**config.mk**
```make
export PLATFORM = ihp-sg13g2
export DESIGN_NAME = add_share_sequencer
export DESIGN_NICKNAME = d
export VERILOG_FILES = /design/src/rtl/add_share_sequencer.sv
export SDC_FILE = /design/constraint.sdc
export NUM_CORES = 1
export LEC_CHECK = 0
export BUFFER_PORTS_ARGS = -buffer_cell sg13g2_buf_4
export CAP_MARGIN = 10
export CORE_UTILIZATION = 40
export DETAILED_ROUTE_END_ITERATION = 8
export MAX_ROUTING_LAYER = Metal4
export SYNTH_ARGS = -nofsm -noshare
export SYNTH_HDL_FRONTEND = slang
export SYNTH_SLANG_ARGS = --single-unit
```
**constraint.sdc**
```tcl
create_clock -name clock -period 1.7 [get_ports clock]
set_input_delay 0.085 -clock clock [delete_from_list [all_inputs] [get_ports clock]]
set_output_delay 0.085 -clock clock [all_outputs]
set_load 0.01 [all_outputs]
```
**src/rtl/add_share_sequencer.sv**
```systemverilog
// rtl/add_share_sequencer.sv - round-robin sequencer sharing one external 4-bit adder
// Operands are added one nibble per cycle, LSB nibble first, with a registered ripple carry.
module add_share_sequencer #(
    parameter  int NUM_REQ = 2,
    parameter  int NIBBLES = 4,
    parameter  int ID_W    = 1,
    localparam int OW      = 4 * NIBBLES
) (
    input  logic                  clock,
    input  logic                  reset,
    input  logic [NUM_REQ-1:0]    req_valid,
    output logic [NUM_REQ-1:0]    req_ready,
    input  logic [NUM_REQ*OW-1:0] req_a,
    input  logic [NUM_REQ*OW-1:0] req_b,
    input  logic [NUM_REQ-1:0]    req_cin,
    output logic [3:0]            add_a,
    output logic [3:0]            add_b,
    output logic                  add_cin,
    input  logic [3:0]            add_s,
    input  logic                  add_cout,
    output logic                  res_valid,
    input  logic                  res_ready,
    output logic [OW-1:0]         res_sum,
    output logic                  res_cout,
    output logic [ID_W-1:0]       res_id
);

    localparam int NIB_W = (NIBBLES > 1) ? $clog2(NIBBLES) : 1;
    localparam logic [NIB_W-1:0] LAST_NIB  = NIB_W'(NIBBLES - 1);
    localparam logic [ID_W-1:0]  LAST_ID   = ID_W'(NUM_REQ - 1);
    localparam logic [ID_W:0]    NUM_REQ_X = (ID_W + 1)'(NUM_REQ);

    typedef enum logic [1:0] {
        IDLE = 2'd0,
        RUN  = 2'd1,
        DONE = 2'd2
    } state_t;

    state_t              r_state;
    state_t              w_next_state;
    logic [ID_W-1:0]     r_rr_ptr;
    logic [NIB_W-1:0]    r_nib;
    logic                r_carry;
    logic [OW-1:0]       r_a;
    logic [OW-1:0]       r_b;
    logic [OW-1:0]       r_sum;
    logic                r_cout;
    logic [ID_W-1:0]     r_id;

    logic [2*NUM_REQ-1:0] w_req_dbl;
    logic [2*NUM_REQ-1:0] w_req_rot;
    logic                 w_found;
    logic [ID_W:0]        w_cand;
    logic [ID_W-1:0]      w_grant;
    logic [OW-1:0]        w_sel_a;
    logic [OW-1:0]        w_sel_b;
    logic                 w_sel_cin;
    logic                 w_accept;
    logic                 w_last_nib;
    logic [OW+3:0]        w_sum_cat;
    logic [ID_W-1:0]      w_next_ptr;

    // Rotate the request vector so bit 0 corresponds to the current round-robin pointer.
    assign w_req_dbl = {req_valid, req_valid};
    assign w_req_rot = w_req_dbl >> r_rr_ptr;

    always_comb begin
        w_found = 1'b0;
        w_cand  = '0;
        w_grant = '0;
        for (int j = NUM_REQ - 1; j >= 0; j--) begin
            if (w_req_rot[j]) begin
                w_found = 1'b1;
                w_cand  = {1'b0, r_rr_ptr} + (ID_W + 1)'(j);
                w_grant = (w_cand >= NUM_REQ_X) ? ID_W'(w_cand - NUM_REQ_X) : w_cand[ID_W-1:0];
            end
        end
    end

    assign w_accept   = (r_state == IDLE) && w_found;
    assign w_last_nib = (r_nib == LAST_NIB);
    assign w_sum_cat  = {add_s, r_sum};
    assign w_next_ptr = (r_id == LAST_ID) ? '0 : r_id + 1'b1;

    always_comb begin
        w_sel_a   = '0;
        w_sel_b   = '0;
        w_sel_cin = 1'b0;
        req_ready = '0;
        for (int i = 0; i < NUM_REQ; i++) begin
            if (w_grant == ID_W'(i)) begin
                w_sel_a      = req_a[i*OW +: OW];
                w_sel_b      = req_b[i*OW +: OW];
                w_sel_cin    = req_cin[i];
                req_ready[i] = w_accept && !reset;
            end
        end
    end

    always_comb begin
        w_next_state = r_state;
        case (r_state)
            IDLE:    if (w_found)    w_next_state = RUN;
            RUN:     if (w_last_nib) w_next_state = DONE;
            DONE:    if (res_ready)  w_next_state = IDLE;
            default: w_next_state = IDLE;
        endcase
    end

    always_ff @(posedge clock) begin
        if (reset) begin
            r_state <= IDLE;
        end else begin
            r_state <= w_next_state;
        end
    end

    // Operands shift right each RUN cycle so the active nibble is always at [3:0];
    // the sum shifts in from the top so it lands aligned after the last nibble.
    always_ff @(posedge clock) begin
        if (reset) begin
            r_rr_ptr <= '0;
            r_nib    <= '0;
            r_carry  <= 1'b0;
            r_a      <= '0;
            r_b      <= '0;
            r_sum    <= '0;
            r_cout   <= 1'b0;
            r_id     <= '0;
        end else begin
            case (r_state)
                IDLE: begin
                    if (w_found) begin
                        r_a     <= w_sel_a;
                        r_b     <= w_sel_b;
                        r_carry <= w_sel_cin;
                        r_id    <= w_grant;
                        r_nib   <= '0;
                    end
                end
                RUN: begin
                    r_a     <= r_a >> 4;
                    r_b     <= r_b >> 4;
                    r_sum   <= w_sum_cat[OW+3:4];
                    r_carry <= add_cout;
                    r_nib   <= r_nib + 1'b1;
                    if (w_last_nib) begin
                        r_cout <= add_cout;
                    end
                end
                DONE: begin
                    if (res_ready) begin
                        r_rr_ptr <= w_next_ptr;
                    end
                end
                default: ;
            endcase
        end
    end

    assign add_a     = ((r_state == RUN) && !reset) ? r_a[3:0] : 4'h0;
    assign add_b     = ((r_state == RUN) && !reset) ? r_b[3:0] : 4'h0;
    assign add_cin   = ((r_state == RUN) && !reset) ? r_carry  : 1'b0;
    assign res_valid = (r_state == DONE);
    assign res_sum   = r_sum;
    assign res_cout  = r_cout;
    assign res_id    = r_id;

endmodule

```
; ---- Word level (Yosys, flattened, before mapping)
; Index checks and enable logic that the tools add are counted.
[word_totals]
reg_bits = 56
in_bits = 76
output_inout_bits = 30
elab_cells = 61
[classes]
add_sub_neg = 5
n_lt_le_gt_ge = 2
n_eq_ne = 6
n_shift = 1
n_mux = 27
reduce_logical = 11
[ops]
columns = op, count
row1 = two-way mux 16 bit, 4
row2 = case mux 16 bit (2 select lines), 2
row3 = two-way mux 1 bit, 12
row4 = two-way mux 2 bit, 4
row5 = two-way mux 4 bit, 2
row6 = AND reduction 2 bit, 4
row7 = case mux 2 bit (3 select lines), 1
row8 = == test 2 bit (second input constant), 2
row9 = != test 2 bit (second input constant), 2
row10 = case mux 2 bit (2 select lines), 1
row11 = >> shifter 4 x 1 -> 2 bit, 1
row12 = logical AND 1 bit, 3
row13 = AND reduction 3 bit, 1
row14 = adder 1 x 1 -> 2 bit (second input constant), 1
row15 = adder 2 x 1 -> 2 bit (second input constant), 1
row16 = == test 2 x 1 -> 1 bit (second input constant), 1
row17 = greater-or-equal comparator 1 x 2 -> 1 bit (second input constant), 1
row18 = greater-or-equal comparator 2 bit (second input constant), 1
row19 = zero test 2 bit, 1
row20 = != test 2 x 1 -> 1 bit (second input constant), 1
row21 = case mux 1 bit (2 select lines), 1
row22 = nonzero test 2 bit, 1
row23 = subtractor 1 bit (second input constant), 2
row24 = adder 1 bit (second input constant), 1
row25 = zero test 1 bit, 1

; ---- Depth between registers and ports, before layout
; Gate-level depths: netlist of run 1.
[depth]
depth_word = 8
depth_mapped = 6
ltp_nobuf = 4

; ---- Worst setup path before layout of run 1
; OpenSTA, ideal clock, no wires.
[synth_timing]
path_kind = flip-flop to flip-flop
from = register r_state[0]
to = register r_a[0]
setup_time_ns = 0.116
arrival_ns = 0.795
required_time_ns = 1.584
slack_ns = 0.789
path_stages_with_launch = 6
n_path_buf = 1
synth_period_minus_slack_ns = 0.911
cell_sequence = dfrbpq_1 nor3_2 buf_8 o21ai_1 a21oi_1 a21o_1
[synth_between]
elab_chain_cells = 3
elab_cells_between_ends = 6
classes_between = eq/ne: 2 / mux: 1 / reduce/logical: 3
[synth_rtl]
columns = item, line_no
row1 = start: declaration, 39  ; state_t r_state;
row2 = start signal: assignment, 114  ; r_state <= w_next_state;
row3 = == test 2 x 1 -> 1 bit / zero test 2 bit (equally long branches), 131  ; case (r_state)
row4 = nonzero test 2 bit (no line) / != test 2 bit (equally long branches), n/a
row5 = AND reduction 2 bit (no line), n/a
row6 = end signal: assignment, 134  ; r_a <= w_sel_a;
row7 = end signal: assignment, 142  ; r_a <= r_a >> 4;
row8 = end: declaration, 44  ; logic [OW-1:0] r_a;
; Several ways; a longest one is shown, not always the timed one.
; A chain may end at the register's enable or synchronous reset.

; ---- Worst setup path after layout of run 1
[layout_timing]
from = register r_state[0]
to = output req_ready[0]
[layout_between]
elab_chain_cells = 4
[layout_rtl]
columns = item, line_no
row1 = zero test 2 bit, 80  ; assign w_accept = (r_state == IDLE) && w_found;
row2 = logical AND 1 bit, 80
row3 = logical AND 1 bit, 95  ; req_ready[i] = w_accept && !reset;
row4 = two-way mux 1 bit, 91  ; if (w_grant == ID_W'(i)) begin
row5 = end: declaration, 12  ; output logic [NUM_REQ-1:0] req_ready,
; Every way passes these cells.

==> impl_metrics.csv, run 1 <==
group,metric,value,unit
sta,fin_crit_sh,0.858,
worst_setup_path,reg2reg_depth,6,
drt,routedWlPerCell,23.2,um
sta,final-hold-violation-count,0,
job,drv_cap,0,
sta,setup_viol,0,
finish,nets,585,
min_path,whs_path_depth,3,
floorplan,die_area,0.0239,mm^2
clock_network,cts_setup_buffers,0,
pwr,vdd_ir_drop_max,5150,uV
finish,stdcell_count,507,
finish,final_common_cell,"buf_4",
clock_network,clock-sinks,56,
floorplan,num_tap_cells,0,
pwr,leakagePower,439,nW
logic_synthesis,syn_inst,325,
floorplan,placementRows,31,
global_routing,grt_use_total,0.0927,
placement,io_buffers,105,
worst_setup_path,reg2reg_setup_slack,400,ps
sta,setup_tns,0,ps
worst_setup_path,cp_max_fo,8,
placement,dp_cells,498,
drt,drc_errors,0,
drt,via_per_inst,5.18,
clock_network,root_buffer,"buf_4",
floorplan,io_pins,106,
clock_network,cts_tree,"done",
sta,drv_fanout,0,
finish,fin_util,0.551,
clock_network,clock_path_buffers,2,
placement,dp_hpwl,9640,um
finish,ff_latch_area,0.00274,mm^2
worst_setup_path,critical_path_required,1620,ps
floorplan,die_width,155,um
finish,area_growth,34.2,%
worst_setup_path,r2r_end,"r_a[0]$_SDFFE_PP0P_",
finish,antenna_cells,0,
worst_setup_path,worstSetupPathType,"register to output port",
placement,gp_congestion,0.635,
floorplan,core_area,0.0139,mm^2
sta,finClkSkew,5.54,ps
clock_network,path_clk_slew,50,ps
sta,max_freq,686,MHz
floorplan,initial_core_util,0.410,
min_path,worstHoldEndpoint,"res_sum[15]$_SDFFE_PP0P_",
min_path,hold_class,"input pin to register",
global_routing,grt_pass1_vias,2843,
logic_synthesis,synth-main-ff-cell,"dfrbpq_1",
global_routing,gr-total-overflow,0,
clock_network,ctsResizeCount,0,
worst_setup_path,start_kind,"register",
worst_setup_path,r2r-start,"r_state[0]$_SDFFE_PP0P_",
drt,ant_nets,0,
outcome,status,"finished clean",
sta,worst_slack,242,ps
finish,layout_common_cells,"114 x buf_4, 61 x nand2_1, 56 x dfrbpq_1, 56 x tiehi, 45 x a21oi_1",
drt,firstDrtPassIters,4,
sta,period_needed,1460,ps
sta,worst_slew_pin_slew,357,ps
min_path,hold_start,"add_s[3]",
finish,drive_gt1_frac,0.243,
clock_network,numCtsBuffers,9,
logic_synthesis,synth_area,0.00572,mm^2
worst_setup_path,end_kind,"output port",
drt,drtIter0Drc,146,
finish,multi_input_area,0.00253,mm^2
floorplan,die_h,155,um
pwr,p_per_area,354,mW/mm^2
drt,num_vias,2626,
worst_setup_path,arrival,1370,ps
clock_network,clk_latency,230,ps
logic_synthesis,ys_seq_area_frac,0.479,
drt,wirelength,11800,um
global_routing,antenna_found_initial,0,
logic_synthesis,syn_avg_cell_area,17.6,um^2
clock_network,cts.htree.levels,3,
global_routing,grt_pass1_wl,18200,um
placement,place_ws,422,ps
sta,final_max_slew_viol_count,0,
global_routing,grt_max_degree,9,
logic_synthesis,ys_seq_elements,56,
logic_synthesis,yosysWarnings,1,
sta,slew_headroom,0.858,
clock_network,ctsHoldBuffers,0,
finish,n_fill_cell,782,
logic_synthesis,synth_cell_types,22,
sta,rsz0062_at_grt,"no",
[critical path: stages (launching register included)]
cell and delay [ps]:
dfrbpq_1 250, nor2_2 80, o21ai_1 160, nor2_2 230, buf_1 210, and2_1 130
buf_4 90
[cell families (layout without fill, tap and decap cells)]
| kind of cell | count (synthesis) | count (layout) | synth area share |
|---|---|---|---|
| flops | 56 | 56 | 0.479 |
| mux | 37 | 37 | 0.117 |
| simple gates | 97 | 97 | 0.136 |
| compound gates | 106 | 106 | 0.189 |
| other cells | 1 | 56 | 0.00127 |
| buf+inv | 28 | 155 | 0.0770 |
[per-layer routing]
| metal | up-vias | wire [um] | GRT usage |
|---|---|---|---|
| Metal5 | - | 0 | - |
| Metal4 | 0 | 69 | 0 |
| Metal3 | 31 | 4970 | 0.102 |
| Metal2 | 1129 | 6720 | 0.173 |
| Metal1 | 1466 | - | - |
[sequential cells by signal, indices dropped and copies added (netlist names)]
| signal | count |
|---|---|
| r_a | 16 |
| r_b | 16 |
| r_carry | 1 |
| r_nib | 2 |
| r_rr_ptr | 1 |
| r_state | 2 |
| res_cout | 1 |
| res_id | 1 |
| res_sum | 16 |
[how the worst max path moves through the flow]
stage	from	to	slack, ps
2_1_floorplan	r_state[0]$_SDFFE_PP0P_	r_a[0]$_SDFFE_PP0P_	790
3_3_place_gp	r_state[0]$_SDFFE_PP0P_	r_a[0]$_SDFFE_PP0P_	430
3_5_place_dp	r_state[0]$_SDFFE_PP0P_	r_a[0]$_SDFFE_PP0P_	420
4_1_cts	r_state[0]$_SDFFE_PP0P_	req_ready[0]	240
5_1_grt	r_state[0]$_SDFFE_PP0P_	req_ready[0]	100
6_report	r_state[0]$_SDFFE_PP0P_	req_ready[0]	240
[cell type report]
| class | count | share of cell area |
|---|---|---|
| clock buffers | 9 | 0.0170 |
| inverters | 3 | 0.00213 |
| multi-input cells | 240 | 0.330 |
| flip-flops and latches | 56 | 0.357 |
| tie cells | 56 | 0.0529 |
| repair buffers | 143 | 0.241 |
[where the power goes]
group / total [mW] / switching (mW) / internal (mW)
Sequential: 1.90 / 0.0302 / 1.87
Combinational: 0.353 / 0.150 / 0.203
Clock: 0.466 / 0.270 / 0.196
[cells in the mapped netlist, types with 4 or more instances]
master,n,share of area
o21ai_1,27,0.043
nand2_1,61,0.077
nor2b_1,4,0.0063
a21oi_1,45,0.071
and2_1,18,0.029
buf_8,14,0.058
nor2_1,5,0.0063
buf_2,4,0.0063
a21o_1,33,0.073
dfrbpq_1,56,0.48
mux2_1,37,0.12
buf_1,6,0.0076
[per-stage QoR]
step                hold WS (ps)  cell area, um^2  total power, mW
finish                      17.1             7680             2.72
global route                1.83             7680             2.83
CTS                         9.64             7680             2.74
detailed placement           260             7550             2.28
global placement             259             7550             2.28
floorplan                    191             6120             2.13
(Power assumes the default switching activity.)
==> run 2: changes to the inputs <==
--- a/config.mk
+++ b/config.mk
@@ -8,8 +8,10 @@
 export BUFFER_PORTS_ARGS = -buffer_cell sg13g2_buf_4
 export CAP_MARGIN = 10
 export CORE_UTILIZATION = 40
+export CTS_CLUSTER_SIZE = 7
 export DETAILED_ROUTE_END_ITERATION = 8
 export MAX_ROUTING_LAYER = Metal4
+export REMOVE_ABC_BUFFERS = 1
 export SYNTH_ARGS = -nofsm -noshare
 export SYNTH_HDL_FRONTEND = slang
 export SYNTH_SLANG_ARGS = --single-unit
==> impl_metrics.csv, run 2 (synthesis gave the netlist of run 1 again) <==
group,metric,value,unit
outcome,status,"finished clean",
pwr,power_switching,442,uW
worst_setup_path,cpLargestDelayFamily,"simple AND/OR/NAND/NOR gates",
floorplan,io_pins,106,
sta,final-hold-violation-count,0,
pwr,vdd_ir_drop_max,6980,uV
drt,drtIter0Drc,141,
sta,final_max_slew_viol_count,0,
clock_network,numCtsBuffers,9,
placement,dp_hpwl,9600,um
global_routing,gr-total-overflow,0,
global_routing,grt_use_total,0.0940,
worst_setup_path,critical_path_required,1620,ps
clock_network,clk_latency,230,ps
drt,metal3WireLength,5490,um
worst_setup_path,r2r_end,"r_b[4]$_SDFFE_PP0P_",
drt,num_vias,2629,
finish,antenna_cells,0,
worst_setup_path,cp_max_fo,7,
pwr,pwr-share-clk,0.171,
drt,via_per_inst,5.19,
clock_network,clock-sinks,56,
clock_network,clock_path_buffers,2,
worst_setup_path,worstSetupPathType,"register to output port",
drt,dr_wl_metal4,169,um
finish,nets,585,
sta,rsz0062_at_grt,"no",
drt,highest_layer,"Metal4",
worst_setup_path,worstPathCellList,"nand2b_1 -> nor2_2 -> buf_1 -> and2_1 -> buf_4",
finish,drive_gt1_frac,0.243,
floorplan,core_area,0.0139,mm^2
worst_setup_path,reg2reg_setup_slack,480,ps
worst_setup_path,end_kind,"output port",
placement,gp_congestion,0.673,
floorplan,num_tap_cells,0,
floorplan,die_h,155,um
worst_setup_path,r2r-start,"r_state[0]$_SDFFE_PP0P_",
min_path,hold_start,"add_s[3]",
clock_network,cts_tree,"done",
sta,period_needed,1340,ps
pwr,p_per_area,354,mW/mm^2
pwr,seq_power_share,0.702,
floorplan,die_area,0.0239,mm^2
min_path,whs_path_depth,3,
finish,layout_common_cells,"114 x buf_4, 61 x nand2_1, 56 x dfrbpq_1, 56 x tiehi, 45 x a21oi_1",
sta,max_freq,748,MHz
worst_setup_path,arrival,1250,ps
finish,stdcell_count,507,
worst_setup_path,path_buf_inv,2,
pwr,swShare,0.163,
job,drv_cap,0,
pwr,intPower,2.27,mW
finish,fin_util,0.549,
global_routing,antenna_found_initial,0,
pwr,power_frac_comb,0.128,
drt,drc_errors,0,
sta,setup_viol,0,
min_path,hold_class,"input pin to register",
placement,dp_cells,496,
floorplan,initial_core_util,0.410,
sta,slew_headroom,0.863,
floorplan,die_width,155,um
clock_network,root_buffer,"buf_4",
worst_setup_path,critical-path-slowest-cell,"dfrbpq_1",
pwr,leakagePower,441,nW
sta,finClkSkew,4.16,ps
worst_setup_path,critical-path-max-stage-delay,260,ps
finish,final_common_cell,"buf_4",
finish,area_growth,33.8,%
min_path,worstHoldEndpoint,"res_sum[15]$_SDFFE_PP0P_",
global_routing,grt_max_degree,9,
floorplan,placementRows,31,
drt,firstDrtPassIters,4,
drt,wirelength,11700,um
worst_setup_path,reg2reg_depth,6,
clock_network,cts.htree.levels,3,
drt,routedWlPerCell,23.2,um
clock_network,ctsResizeCount,0,
finish,n_fill_cell,790,
global_routing,grt_pass1_wl,18500,um
drt,ant_nets,0,
drt,metal2_length,6080,um
placement,io_buffers,105,
sta,worst_slew_pin_slew,343,ps
sta,fin_crit_sh,0.786,
sta,drv_fanout,0,
worst_setup_path,start_kind,"register",
worst_setup_path,startpoint,"r_state[0]$_SDFFE_PP0P_",
clock_network,path_clk_slew,50,ps
global_routing,grt_pass1_vias,2952,
run 2: cell count changes in the layout (fill, tap and decap cells not counted):
cell           before  now
buf_1              33   31
buf_8               3    0
dlygate4sd3_1       0    2
buf_2               2    5
run 2: what timing repair did:
item / 4_1_cts / 5_1_grt
hold buffers: 1 / 1
setup buffers: 0 / 0
endpoints found under the hold margin: 1 / 1
run 2: layout make-up:
cell class	instances	area [um^2]	area share
inverters	3	16.3	0.00213
multi-input cells	240	2530	0.331
flip-flops and latches	56	2740	0.358
clock buffers	9	131	0.0171
tie cells	56	406	0.0531
repair buffers	143	1830	0.239
run 2: worst register-to-register path: stages, from the launching register on:
cell,delay (ps)
dfrbpq_1,260
nor2b_1,280
buf_2,180
buf_2,140
nand2_1,70
a21oi_1,80
a21o_1,90
run 2: per-layer routing:
layer	vias to the layer above	track usage
Metal4	0	0
Metal1	1464	-
Metal5	-	-
Metal3	27	0.111
Metal2	1138	0.166
run 2: how the worst max path moves through the flow:
stage	endpoint	cells after the start	slack, ps
3_5_place_dp	r_a[5]$_SDFFE_PP0P_	6	510
3_3_place_gp	r_a[13]$_SDFFE_PP0P_	6	530
4_1_cts	add_cin	5	330
5_1_grt	add_b[0]	5	190
2_1_floorplan	r_a[0]$_SDFFE_PP0P_	3	-340
6_report	add_cin	5	360
run 2: power groups by stage:
stage,combinational [mW],sequential [mW],clock [mW]
after detailed placement,0.345,1.93,0
after CTS,0.349,1.90,0.489
final,0.347,1.90,0.463
after global routing,0.385,1.90,0.535
after global placement,0.340,1.92,0
after floorplan,0.167,1.92,0
run 2: metrics by stage:
stage                     setup TNS [ps]  setup WS (ps)  hold slack [ps]  total power [mW]  instance area (um^2)
final                                  0            363             16.7              2.71                  7650
after global placement                 0            530              254              2.26                  7490
after CTS                              0            326             3.86              2.74                  7640
after detailed placement               0            512              253              2.27                  7490
after global routing                   0            185             1.13              2.82                  7650
after floorplan                   -11660           -340              138              2.09                  5700
==> run 3: changes to the inputs <==
--- a/config.mk
+++ b/config.mk
@@ -11,6 +11,7 @@
 export CTS_CLUSTER_SIZE = 7
 export DETAILED_ROUTE_END_ITERATION = 8
 export MAX_ROUTING_LAYER = Metal4
+export PLACE_DENSITY = 0.67
 export REMOVE_ABC_BUFFERS = 1
 export SYNTH_ARGS = -nofsm -noshare
 export SYNTH_HDL_FRONTEND = slang
==> constraint.sdc (replaced) <==
create_clock -name clock -period 1.2 [get_ports clock]
set_input_delay 0.06 -clock clock [delete_from_list [all_inputs] [get_ports clock]]
set_output_delay 0.06 -clock clock [all_outputs]
set_load 0.01 [all_outputs]
==> impl_metrics.csv, run 3 (synthesis gave the netlist of run 1 again) <==
group,metric,value,unit
pwr,power_switching,656,uW
sta,fin_crit_sh,0.942,
drt,firstDrtPassIters,4,
outcome,status,"finished clean",
sta,setup_viol,0,
worst_setup_path,worstSetupPathType,"register to register",
sta,final-hold-violation-count,0,
drt,via_per_inst,5.10,
sta,slew_headroom,0.911,
worst_setup_path,arrival,1250,ps
drt,ant_nets,0,
sta,period_needed,1130,ps
floorplan,core_area,0.0139,mm^2
pwr,power_frac_comb,0.138,
drt,drc_errors,0,
drt,wirelength,12000,um
pwr,swShare,0.168,
finish,area_growth,39.1,%
worst_setup_path,start_kind,"register",
clock_network,clk_latency,240,ps
placement,dp_hpwl,9750,um
sta,rsz0062_at_grt,"yes",
sta,drv_fanout,0,
sta,final_max_slew_viol_count,0,
worst_setup_path,critical-path-max-stage-delay,230,ps
clock_network,cts_tree,"done",
global_routing,grt_use_total,0.0966,
sta,worst_slack,69.4,ps
finish,antenna_cells,0,
placement,post_dp_cell_area,0.00758,mm^2
global_routing,gr-total-overflow,0,
clock_network,cts.htree.levels,3,
drt,drtIter0Drc,181,
global_routing,antenna_found_initial,0,
worst_setup_path,crit_top_cell,"buf_1",
finish,multi_input_area,0.00254,mm^2
sta,finClkSkew,7.35,ps
worst_setup_path,end_kind,"register",
finish,drive_gt1_frac,0.259,
finish,n_fill_cell,784,
job,drv_cap,0,
clock_network,path_clk_slew,50,ps
worst_setup_path,worstPathCellList,"buf_1 -> nor3_2 -> buf_1 -> buf_2 -> o21ai_1 -> a21oi_1 -> a21o_1",
sta,max_freq,885,MHz
drt,routedWlPerCell,22.6,um
floorplan,die_area,0.0239,mm^2
finish,final_common_cell,"buf_4",
clock_network,numCtsBuffers,9,
global_routing,grt_max_degree,9,
floorplan,die_h,155,um
placement,io_buffers,105,
clock_network,clock_path_buffers,2,
pwr,pwr-share-clk,0.172,
floorplan,num_tap_cells,0,
floorplan,die_width,155,um
finish,ff_latch_area,0.00275,mm^2
finish,nets,611,
finish,fin_area,0.00796,mm^2
worst_setup_path,critical_path_required,1320,ps
worst_setup_path,cp_max_fo,8,
placement,place_ws,109,ps
pwr,seq_power_share,0.690,
pwr,vdd_ir_drop_max,14200,uV
global_routing,grt_pass1_wl,18900,um
placement,gp_congestion,0.641,
worst_setup_path,critical-path-slowest-cell,"dfrbpq_2",
floorplan,initial_core_util,0.410,
floorplan,placementRows,31,
min_path,hold_class,"input pin to register",
floorplan,io_pins,106,
clock_network,clock-sinks,56,
global_routing,grt_pass1_vias,2993,
pwr,leakagePower,424,nW
sta,worst_slew_pin_slew,223,ps
pwr,intPower,3.25,mW
drt,num_vias,2718,
clock_network,root_buffer,"buf_4",
finish,layout_common_cells,"116 x buf_4, 61 x nand2_1, 56 x tiehi, 54 x dfrbpq_1, 45 x a21oi_1",
pwr,p_per_area,491,mW/mm^2
-- run 3: cell types whose count changed in the layout (fill, tap and decap cells not counted), moves of 2 or more --
cell,change
buf_1,+11
buf_2,+7
buf_4,+2
buf_8,+3
dfrbpq_1,-2
dfrbpq_2,+2
dlygate4sd3_1,+3
-- run 3: final cells by class --
type                    instances  share of cell area
clock buffers                   9              0.0164
tie cells                      56              0.0511
multi-input cells             240               0.319
flip-flops and latches         56               0.345
repair buffers                169               0.266
inverters                       3             0.00205
-- run 3: stage by stage --
step	util	setup TNS, ps	hold WS (ps)	total power [mW]	cells
2_1_floorplan	-	-37460	113	2.96	355
3_3_place_gp	0.543	0	231	3.22	501
3_5_place_dp	0.543	0	230	3.24	501
4_1_cts	0.559	-7.04	0.480	3.91	516
5_1_grt	0.570	-6.66	47.8	4.06	533
6_report	0.570	0	47.2	3.91	533
-- run 3: path summary, 6_finish.rpt --
path / endpoint / from / slack (ps) / cells after the start
max: r_b[11]$_SDFFE_PP0P_ / r_state[0]$_SDFFE_PP0P_ / 70 / 7
min: r_state[1]$_SDFFE_PP0P_ / res_ready / 50 / 3
max reg2reg: r_b[11]$_SDFFE_PP0P_ / r_state[0]$_SDFFE_PP0P_ / 70 / 7
min reg2reg: res_sum[1]$_SDFFE_PP0P_ / res_sum[1]$_SDFFE_PP0P_ / 300 / 2
-- run 3: what timing repair did --
action	CTS	global route
setup buffers	2	16
hold buffers	4	1
pin swaps	2	5
resized for setup	3	7
hold endpoints to repair	5	1
endpoints found under the setup margin	11	42
-- run 3: worst max-delay path: cells and delay by family, from the launching register on --
family / cells / cell delay [ps]
flops: 1 / 230
buf+inv: 3 / 410
compound gates: 3 / 270
simple gates: 1 / 110
-- run 3: power groups by stage --
stage               Combinational, mW  Sequential (mW)  Clock (mW)
floorplan                       0.237             2.72           0
global placement                0.496             2.73           0
detailed placement              0.505             2.73           0
CTS                             0.520             2.69       0.696
global route                    0.592             2.70       0.771
finish                          0.538             2.70       0.672
-- run 3: layer usage --
metal / part of all wire / wire length, um / vias to the layer above / GRT usage
Metal1: - / - / 1517 / -
Metal2: 0.55 / 6670 / 1177 / 0.177
Metal3: 0.43 / 5210 / 24 / 0.109
Metal4: 0.012 / 144 / 0 / 0
Metal5: 0 / 0 / - / -
